`src/rtl/store_narrow_unit.sv`:
```
// store_narrow_unit: narrows a register value to byte/half/word for a store,
// replicates it onto the memory byte lanes, builds byte enables and queues the
// write in a small circular FIFO that drains over a mem_req/mem_ack handshake.
// Optional feature macro: STORE_MISALIGN_TRAP_EN (reject misaligned/reserved
// stores and pulse st_misalign). Without it every store is enqueued.
module store_narrow_unit #(
  parameter int unsigned DEPTH = 2
) (
  input  logic        clk,
  input  logic        rst,
  input  logic        st_valid,
  output logic        st_ready,
  input  logic [31:0] st_addr,
  input  logic [1:0]  st_size,
  input  logic [31:0] st_data,
  output logic        mem_req,
  output logic [31:0] mem_addr,
  output logic [31:0] mem_wdata,
  output logic [3:0]  mem_be,
  input  logic        mem_ack,
  output logic        st_misalign,
  output logic        buf_empty
);

  localparam int unsigned ADDR_W = 32;
  localparam int unsigned DATA_W = 32;
  localparam int unsigned BE_W   = 4;
  localparam int unsigned PTR_W  = $clog2(DEPTH);
  localparam int unsigned CNT_W  = $clog2(DEPTH + 1);

  typedef struct packed {
    logic [ADDR_W-1:0] addr;
    logic [DATA_W-1:0] wdata;
    logic [BE_W-1:0]   be;
  } entry_t;

  entry_t             entries_q [DEPTH];
  entry_t             entries_d [DEPTH];
  logic [PTR_W-1:0]   wr_ptr_q, wr_ptr_d;
  logic [PTR_W-1:0]   rd_ptr_q, rd_ptr_d;
  logic [CNT_W-1:0]   count_q, count_d;

  entry_t             enq_entry;
  logic               legal;
  logic               full;
  logic               accept;
  logic               enq;
  logic               deq;
  entry_t             head;

  // Status derived only from registered occupancy
  assign full      = (count_q == CNT_W'(DEPTH));
  assign buf_empty = (count_q == CNT_W'(0));
  assign st_ready  = ~full;
  assign mem_req   = ~buf_empty;

  // Head entry drives the memory port straight from storage
  assign head      = entries_q[rd_ptr_q];
  assign mem_addr  = head.addr;
  assign mem_wdata = head.wdata;
  assign mem_be    = head.be;

  assign accept = st_valid & st_ready;
  assign enq    = accept & legal;
  assign deq    = mem_req & mem_ack;

  // Lane replication, byte enables and legality of the incoming store
  always_comb begin
    enq_entry      = '0;
    legal          = 1'b1;
    enq_entry.addr = {st_addr[31:2], 2'b00};
    case (st_size)
      2'b00: begin
        enq_entry.wdata = {4{st_data[7:0]}};
        enq_entry.be    = 4'b0001 << st_addr[1:0];
      end
      2'b01: begin
        enq_entry.wdata = {2{st_data[15:0]}};
        enq_entry.be    = st_addr[1] ? 4'b1100 : 4'b0011;
      end
      default: begin
        enq_entry.wdata = st_data;
        enq_entry.be    = 4'b1111;
      end
    endcase
`ifdef STORE_MISALIGN_TRAP_EN
    case (st_size)
      2'b01:   legal = ~st_addr[0];
      2'b10:   legal = (st_addr[1:0] == 2'b00);
      2'b11:   legal = 1'b0;
      default: legal = 1'b1;
    endcase
`endif
  end

  // FIFO next-state: pointers, occupancy and entry storage
  always_comb begin
    wr_ptr_d  = wr_ptr_q;
    rd_ptr_d  = rd_ptr_q;
    count_d   = count_q;
    entries_d = entries_q;
    if (enq) begin
      entries_d[wr_ptr_q] = enq_entry;
      wr_ptr_d            = wr_ptr_q + PTR_W'(1);
    end
    if (deq) begin
      rd_ptr_d = rd_ptr_q + PTR_W'(1);
    end
    if (enq && !deq) begin
      count_d = count_q + CNT_W'(1);
    end else if (!enq && deq) begin
      count_d = count_q - CNT_W'(1);
    end
  end

  // FIFO state registers
  always_ff @(posedge clk or posedge rst) begin
    if (rst) begin
      wr_ptr_q <= '0;
      rd_ptr_q <= '0;
      count_q  <= '0;
      for (int unsigned i = 0; i < DEPTH; i++) begin
        entries_q[i] <= '0;
      end
    end else begin
      wr_ptr_q  <= wr_ptr_d;
      rd_ptr_q  <= rd_ptr_d;
      count_q   <= count_d;
      entries_q <= entries_d;
    end
  end

`ifdef STORE_MISALIGN_TRAP_EN
  logic misalign_q, misalign_d;

  // Flag a rejected store for exactly one cycle
  always_comb begin
    misalign_d = accept & ~legal;
  end

  // Misalign pulse register
  always_ff @(posedge clk or posedge rst) begin
    if (rst) begin
      misalign_q <= 1'b0;
    end else begin
      misalign_q <= misalign_d;
    end
  end

  assign st_misalign = misalign_q;
`else
  assign st_misalign = 1'b0;
`endif

endmodule

```
`config.mk`:
```
export PLATFORM = ihp-sg13g2
export DESIGN_NAME = store_narrow_unit
export DESIGN_NICKNAME = d
export VERILOG_FILES = /design/src/rtl/store_narrow_unit.sv
export SDC_FILE = /design/constraint.sdc
export NUM_CORES = 1
export LEC_CHECK = 0
export BUFFER_PORTS_ARGS = -buffer_cell sg13g2_buf_2
export CELL_PAD_IN_SITES_DETAIL_PLACEMENT = 1
export CELL_PAD_IN_SITES_GLOBAL_PLACEMENT = 2
export CORE_MARGIN = 35
export CORE_UTILIZATION = 25
export DETAILED_ROUTE_END_ITERATION = 8
export GPL_TIMING_DRIVEN = 0
export PLACE_DENSITY_LB_ADDON = 0.1
export SKIP_LAST_GASP = 1
export SYNTH_ARGS = -nofsm -noshare
export SYNTH_HDL_FRONTEND = slang
export SYNTH_SLANG_ARGS = --single-unit
```
`constraint.sdc`:
```
create_clock -name clk -period 8.2 [get_ports clk]
set_clock_uncertainty 0.15 [all_clocks]
set_input_delay 1.64 -clock clk [delete_from_list [all_inputs] [get_ports clk]]
set_output_delay 1.64 -clock clk [all_outputs]
set_load 0.01 [all_outputs]
```
* Word level (Yosys, flattened, before mapping) *
Index checks and enable logic that the tools add are counted.

word-level totals
  flip-flop bits (word level) = 140

operators by class
  $add $sub $neg = 4
  $lt $le $gt $ge = 3
  eq/ne operators = 2
  shift operators = 1
  muxes and demuxes = 10
  bitwise operators = 6
  reduce and logical (&&, ||, !) cells = 8

operator list
  operator                                                                      number
  68-bit 2-to-1 mux                                                             4
  136-bit bitwise mux                                                           1
  36-bit one-hot mux with 2 select lines                                        1
  68-bit demux with 1-bit select                                                1
  2-bit >= comparator, second input constant                                    2
  2-bit zero test                                                               2
  2-bit 2-to-1 mux                                                              2
  4-bit 2-to-1 mux                                                              1
  1-bit inverter with 2-bit output                                              2
  1-bit by 2-bit left shift with 4-bit output, first input constant             1
  1-bit logical AND                                                             3
  1-bit adder, second input constant                                            2
  2-bit by 1-bit adder with 2-bit output, second input constant                 1
  1-bit bitwise AND                                                             2
  2-bit by 1-bit equality test with 1-bit output, second input constant         1
  2-bit equality test, second input constant                                    1
  1-bit zero test                                                               2
  2-bit by 1-bit less-than comparator with 1-bit output, second input constant  1
  1-bit inverter                                                                2
  2-bit nonzero test                                                            1
  2-bit by 1-bit subtractor with 2-bit output, second input constant            1

* Depth between registers and ports, before layout *
Gate-level depths: netlist of the first run.

  depth after elaboration = 7
  mapped depth = 7
  gate-level depth less buffers = 4

* Worst setup path before layout of the first run *
Ideal clock, no wire load.

  path type = register -> output
  start = register rd_ptr_q
  end = output port mem_addr[10]
  arrival = 0.738 ns
  slack = 5.672 ns
  cell stages (with the launch flop) = 5
  buffers on the path = 3
  path through = dfrbpq_1 -> buf_1 -> buf_2 -> buf_2 -> mux2_1

between the ends
  cells in the longest elaborated chain, start to end = 4

ends and longest elaborated chain
  element                                                 RTL line  source
  start, declared                                         40        logic [PTR_W-1:0] rd_ptr_q, rd_ptr_d;
  start signal, assigned                                  127       rd_ptr_q <= rd_ptr_d;
  1-bit inverter with 2-bit output (not written as such)  58        assign head = entries_q[rd_ptr_q];
  68-bit 2-to-1 mux (not written as such) (3 in series)   58
  end, declared                                           17        output logic [31:0] mem_addr,

No other way between the ends. The select of a mux whose other input is x is not followed.

* Worst setup path in the final report of the first run *
  start = register rd_ptr_q
  end = output port mem_addr[5]

The elaborated chain is that of the path after synthesis.

==> run_results.csv, run 1 <==
group,metric,value,unit
sta,period_needed,3.61,ns
synth,synth.distinct_cells,21,
setup_path,start_kind,"flip-flop",
synth,yosys.area.top_type,"dfrbpq_1",
setup_path,crit_path_end_kind,"primary output",
detailed_routing,dr_wl_metal4,2,um
sta,tightest_slew,0.534,ns
detailed_routing,wirelength,31500,um
setup_path,critPathArrivalTime,1.82,ns
global_routing,grt_pass1_vias,4983,
sta,slew-limit-headroom,78.7,%
pwr,p_total,3.25,mW
sta,drv_fanout,1,
status,violations,"max-fanout violations",
synth,yosysTopAreaCellShare,56.5,%
die,die_w,287,um
pwr,leakagePower,2020,nW
place,globalplace.congestion,0.540,
clocking,cts_made_buffers,49,
detailed_routing,postRouteAntennaNets,0,
layout,nNetsFinal,737,
synth,synth_seq_cells,136,
clocking,cts_setup_buffers,0,
worst_hold_path,hold_class,"flip-flop to flip-flop",
sta,finalSetupViolCount,0,
pwr,irDropWorstVdd,0.00179,V
setup_path,r2r_cells,9,
detailed_routing,metal3_wirelength,15400,um
clocking,root_buffer,"buf_8",
pwr,clockPowerShare,25.5,%
global_routing,grt_max_degree,17,
layout,n_antenna_cell,0,
setup_path,timing.rr.start,"count_q[0]$_DFFE_PP0P_",
setup_path,crit_fanout,8,
die,rows,56,
pwr,power.switching,0.748,mW
setup_path,crit_type,"flip-flop to primary output",
sta,fin_crit_sh,44.0,%
sta,max_freq,0.277,GHz
clocking,hold_buffers,0,
detailed_routing,drt-initial-drc-count,126,
pwr,netSwitchingFraction,23.0,%
setup_path,reg2reg_slack,6.13,ns
synth,synth_commonest_cells,"mux2_1 (230), dfrbpq_1 (136), buf_16 (9)",
clocking,tritoncts,"done",
global_routing,globalRouteOverflowTotal,0,
layout,final_layout_size_suffix_gt1_share,31.6,%
setup_path,rr_endpoint,"entries_q[18]$_DFFE_PP0P_",
layout,syn_to_final_growth,26.7,%
global_routing,grt_pass1_wl,44200,um
synth,synth_warnings,1,
sta,grt_setup_unrepaired,"no",
synth,syn_avg_cell_area,27.5,um2
synth,yosysSeqAreaShare,56.5,%
detailed_routing,viasPerCell,6.14,
place,hpwl,25400,um
global_routing,globalRouteTotalUtil,5.07,%
die,pin_count,142,
detailed_routing,num_vias,4133,
pwr,internal_power,2.50,mW
detailed_routing,dr.pass1.iters,3,
setup_path,required,6.41,ns
die,initial_core_util,25.7,%
sta,hold_viol_final,0,
clocking,clk_latency,0.37,ns
pwr,pwr-share-seq,44.7,%
detailed_routing,drc,0,
job,cap_viol_max_count,0,
clocking,cts_buffer_depth,3,
clocking,cts.repair.resized,0,
status,status,"finished with violations",
sta,fin_tns_setup,0,ns
synth,syn-instance-count,429,
pwr,share_comb_of_total_power,29.7,%
die,die-height,287,um
pwr,power_density,217,nW/um2
synth,synth_most_common_cell,"mux2_1",
worst_hold_path,holdCritStartpoint,"entries_q[73]$_DFFE_PP0P_",
worst_hold_path,holdPathEnd,"entries_q[73]$_DFFE_PP0P_",
clocking,clk_pin_slew,0.03,ns
sta,holdWs,0.164,ns
synth,synth_area,11800,um2
worst_hold_path,whs_path_depth,1,
die,nWellTaps,0,
sta,maxSlewViolCount,0,
detailed_routing,wl_metal2,16000,um
synth,synth_ff_type,"dfrbpq_1",
clocking,clock_sinks,136,
clocking,ctsHtreeMaxLevel,5,
die,design.die.area,82500,um2
place,port_buffers,137,
detailed_routing,routedWlPerCell,46.8,um
synth,synthTopCellsByArea,"dfrbpq_1 (56%), mux2_1 (35%), buf_16 (3.5%)",
die,core_area,45900,um2
global_routing,antenna_found_initial,0,
## worst max-delay path, cell delays in order (launching register included)
cell and delay, ns:
dfrbpq_1 0.17, buf_1 0.10, buf_2 0.14, buf_1 0.27
buf_2 0.18, buf_1 0.27, mux2_1 0.23, buf_2 0.09
## cells in the final DEF (no fill, tap or decap), types with 3 or more instances in the layout
cell type  instances
o21ai_1            8
buf_8             38
mux2_1           230
buf_16            25
inv_1             13
nor2_1             3
a21oi_1            3
buf_4              3
buf_1             55
buf_2            144
dfrbpq_1         136
tielo              3
## power by group through the flow
stage	Clock [mW]	Sequential [mW]	Combinational, mW
after floorplan	0	1.43	0.619
after global placement	0	1.46	0.970
after detailed placement	0	1.46	1.01
after CTS	0.842	1.45	1.01
after global routing	0.875	1.48	1.07
final	0.829	1.45	0.966
## state kept, by name, indices dropped and copies added, names as in the netlist
name / count
rd_ptr_q: 1
wr_ptr_q: 1
count_q: 2
entries_q: 132
## worst max path at each step
stage,from,cells past startpoint,endpoint
3_3_place_gp,rst,2,entries_q[124]$_DFFE_PP0P_
6_report,rd_ptr_q$_DFFE_PP0P_,7,mem_addr[5]
2_1_floorplan,rst,1,count_q[0]$_DFFE_PP0P_
3_5_place_dp,st_valid,8,entries_q[38]$_DFFE_PP0P_
4_1_cts,rd_ptr_q$_DFFE_PP0P_,7,mem_addr[5]
5_1_grt,rd_ptr_q$_DFFE_PP0P_,7,mem_addr[9]
## metrics by stage
step                      util [%]  worst slack [ns]  std cells  instance area (um2)
final                         32.6              4.59        673                15000
after CTS                     32.6              4.43        673                15000
after detailed placement      29.2              4.72        616                13400
after global placement        28.4              2.76        568                13100
after global routing          32.6              4.34        673                15000
after floorplan                  -              3.88        431                11800
## kinds of logic (layout without fill, tap and decap cells)
logic type | count (synthesis) | in the layout | share of synthesized area (%)
other | 1 | 3 | 0.0615
and+or+nand+nor | 13 | 13 | 1.01
xor gates and xnor gates | 1 | 1 | 0.123
buffers and inverters | 37 | 279 | 6.12
muxes | 230 | 230 | 35.4
AOI/OAI and AO/OA | 11 | 11 | 0.846
DFF | 136 | 136 | 56.5
## final cells by class
class | instances | area (um2)
fillers | 3045 | 31000
flip-flops and latches | 136 | 6660
multi-input cells | 255 | 4410
repair buffers | 185 | 1590
clock buffers | 49 | 1500
plain buffers | 31 | 684
clock inverters | 8 | 43.5
inverters | 6 | 38.1
tie cells | 3 | 21.8
## routing by layer
| metal | global-route usage [%] | part of all wire, % | up-vias |
|---|---|---|---|
| Metal5 | 0 | 0 | - |
| Metal4 | 0 | 0.0064 | 0 |
| Metal3 | 8.88 | 49 | 2 |
| Metal2 | 11.6 | 51 | 1997 |
| Metal1 | - | - | 2134 |
Note: power is estimated with default switching activity, not from simulation.
==> inputs of run 2 (changes only) <==
--- a/config.mk
+++ b/config.mk
@@ -5,6 +5,7 @@
 export SDC_FILE = /design/constraint.sdc
 export NUM_CORES = 1
 export LEC_CHECK = 0
+export ABC_AREA = 1
 export BUFFER_PORTS_ARGS = -buffer_cell sg13g2_buf_2
 export CELL_PAD_IN_SITES_DETAIL_PLACEMENT = 1
 export CELL_PAD_IN_SITES_GLOBAL_PLACEMENT = 2
==> constraint.sdc (replaced) <==
create_clock -name clk -period 3 [get_ports clk]
set_clock_uncertainty 0.15 [all_clocks]
set_input_delay 0.6 -clock clk [delete_from_list [all_inputs] [get_ports clk]]
set_output_delay 0.6 -clock clk [all_outputs]
set_load 0.01 [all_outputs]
==> run_results.csv, run 2 <==
group,metric,value,unit
layout,n_antenna_cell,0,
layout,final_layout_size_suffix_gt1_share,23.9,%
pwr,power_density,572,nW/um2
sta,tightest_slew,0.286,ns
setup_path,crit_path_end,"mem_wdata[19]",
layout,top_register,"entries_q",
setup_path,crit_type,"flip-flop to primary output",
detailed_routing,viasPerCell,5.65,
pwr,clockPowerShare,26.0,%
clocking,hold_buffers,0,
pwr,internal_power,6.37,mW
detailed_routing,postRouteAntennaNets,0,
pwr,leakagePower,2010,nW
setup_path,max_stage_delay,0.25,ns
synth,yosys.area_share.simple,16.7,%
synth,yosys.area_share.xor_xnor,0.243,%
detailed_routing,drc,0,
setup_path,crit_family,"buffers and inverters",
detailed_routing,wirelength,36300,um
sta,finalSetupViolCount,0,
setup_path,required,2.25,ns
die,die_w,289,um
pwr,irDropWorstVdd,0.00708,V
clocking,cts.repair.resized,0,
setup_path,reg2reg_slack,1.37,ns
pwr,power.switching,2.33,mW
layout,final_cell_mix,"nand2_1 (234), buf_2 (152), dfrbpq_1 (136)",
place,dpl_cell_area,13700,um2
synth,synth_compound_area_share,10.3,%
synth,synth_commonest_cells,"nand2_1 (234), dfrbpq_1 (136), o21ai_1 (132)",
global_routing,grt_pass1_wl,52500,um
synth,synth_comb_area_leader,"simple AND/OR/NAND/NOR gates",
pwr,share_comb_of_total_power,29.4,%
synth,synth_most_common_cell,"nand2_1",
sta,hold_viol_final,0,
layout,fin_util,32.4,%
synth,synth.distinct_cells,22,
clocking,clk_pin_slew,0.02,ns
global_routing,grt_max_degree,17,
sta,grt_setup_unrepaired,"no",
global_routing,antenna_found_initial,0,
job,cap_viol_max_count,0,
sta,period_needed,2.46,ns
clocking,cts_buffer_depth,3,
setup_path,crit_fanout,8,
synth,synth_area,11900,um2
synth,yosysSeqAreaShare,55.8,%
clocking,ctsHtreeMaxLevel,5,
sta,drv_fanout,1,
die,initial_core_util,25.4,%
pwr,p_total,8.71,mW
setup_path,crit_path_end_kind,"primary output",
global_routing,globalRouteTotalUtil,5.70,%
die,pin_count,142,
sta,slew-limit-headroom,88.6,%
synth,synthMuxAreaShare,8.21,%
synth,yosys.area.top_type,"dfrbpq_1",
die,design.die.area,83300,um2
setup_path,crit_cells,7,
synth,synth_warnings,1,
synth,synthTopCellsByArea,"dfrbpq_1 (56%), nand2_1 (14%), o21ai_1 (10%)",
layout,final_cells,976,
pwr,pwr-share-seq,44.6,%
die,rows,57,
setup_path,critPathArrivalTime,1.71,ns
clocking,cts_made_buffers,49,
detailed_routing,num_vias,5517,
sta,fin_tns_setup,0,ns
setup_path,rr_endpoint,"entries_q[67]$_DFFE_PP0P_",
layout,design_area,15200,um2
layout,fillers,3375,
global_routing,globalRouteOverflowTotal,0,
setup_path,cp-startpoint,"rd_ptr_q$_DFFE_PP0P_",
setup_path,start_kind,"flip-flop",
synth,yosysTopAreaCellShare,55.8,%
setup_path,crit_buf_inv,6,
layout,final_common_cell,"nand2_1",
sta,fin_crit_sh,82.1,%
clocking,tritoncts,"done",
layout,largest_register_ffs,132,
clocking,cts_setup_buffers,0,
worst_hold_path,hold_class,"flip-flop to flip-flop",
clocking,root_buffer,"buf_8",
place,dp_cells,919,
place,globalplace.congestion,0.530,
setup_path,path_common_cell,"buf_2",
die,die-height,289,um
setup_path,r2r_cells,8,
layout,syn_to_final_growth,27.5,%
synth,synth_seq_cells,136,
detailed_routing,drt-initial-drc-count,190,
sta,maxSlewViolCount,0,
pwr,netSwitchingFraction,26.8,%
layout,top_regs,"entries_q (132), count_q (2)",
setup_path,slowest_stage,"buf_1",
detailed_routing,dr.pass1.iters,4,
status,violations,"max-fanout violations",
setup_path,cp_cell_sequence,"buf_2, buf_2, buf_1, buf_2, buf_1, o21ai_1, buf_2",
die,core_area,47100,um2
synth,syn-instance-count,714,
setup_path,timing.rr.start,"count_q[1]$_DFFE_PP0P_",
global_routing,grt_pass1_vias,6462,
layout,nNetsFinal,1040,
place,hpwl,29400,um
synth,syn_avg_cell_area,16.7,um2
detailed_routing,routedWlPerCell,37.2,um
die,nWellTaps,0,
status,status,"finished with violations",
sta,max_freq,0.406,GHz
synth,synth_ff_type,"dfrbpq_1",
clocking,clk_latency,0.37,ns
clocking,clock_sinks,136,
place,port_buffers,137,
==> run 2: final cells by class <==
type	count	area, um2	share of cell area, %
flip-flops and latches	136	6660	43.8
repair buffers	203	1720	11.3
tie cells	3	21.8	0.143
plain buffers	45	611	4.02
clock buffers	49	1500	9.88
inverters	76	434	2.85
clock inverters	8	43.5	0.286
multi-input cells	456	4230	27.8
==> run 2: worst min-delay path by stage <==
stage | start | end | cells after the start
floorplan | entries_q[0]$_DFFE_PP0P_ | entries_q[0]$_DFFE_PP0P_ | 2
global placement | entries_q[76]$_DFFE_PP0P_ | entries_q[76]$_DFFE_PP0P_ | 2
detailed placement | entries_q[128]$_DFFE_PP0P_ | entries_q[128]$_DFFE_PP0P_ | 2
CTS | entries_q[128]$_DFFE_PP0P_ | entries_q[128]$_DFFE_PP0P_ | 2
finish | entries_q[56]$_DFFE_PP0P_ | entries_q[56]$_DFFE_PP0P_ | 2
global route | entries_q[128]$_DFFE_PP0P_ | entries_q[128]$_DFFE_PP0P_ | 2
==> run 2: worst reg2reg max path: cells and delay by family, from the launching register on <==
family	cells	stage delay, ns
buf+inv	4	0.76
flops	1	0.25
simple gates	2	0.16
compound gates	2	0.16
==> run 2: power by group through the flow <==
| stage | sequential [mW] | combinational [mW] | clock, mW |
|---|---|---|---|
| after floorplan | 3.83 | 1.48 | 0 |
| after global placement | 3.89 | 2.53 | 0 |
| after detailed placement | 3.91 | 2.67 | 0 |
| after CTS | 3.89 | 2.69 | 2.29 |
| after global routing | 3.95 | 2.91 | 2.38 |
| final | 3.88 | 2.56 | 2.26 |
==> run 2: through the flow <==
stage,hold WS (ns),setup slack [ns]
final,0.135,0.536
after global routing,0.152,0.361
after CTS,0.138,0.456
after detailed placement,0.131,0.875
after global placement,0.127,0.241
after floorplan,0.118,0.855
==> run 2: layer usage <==
metal | track usage, % | share of wire, % | wire length (um)
Metal2 | 13.7 | 54 | 19700
Metal3 | 9.52 | 45 | 16500
Metal4 | 0.00503 | 0.33 | 119
Metal5 | 0 | 0 | 0
==> run 2: logic make-up (layout without fill, tap and decap cells) <==
group / count (synthesis) / in the layout
buffers and inverters: 121 / 381
AND/OR/NAND/NOR: 265 / 265
XOR/XNOR: 2 / 2
AO/OA/AOI/OAI: 135 / 135
flip-flops: 136 / 136
other: 1 / 3
multiplexers: 54 / 54
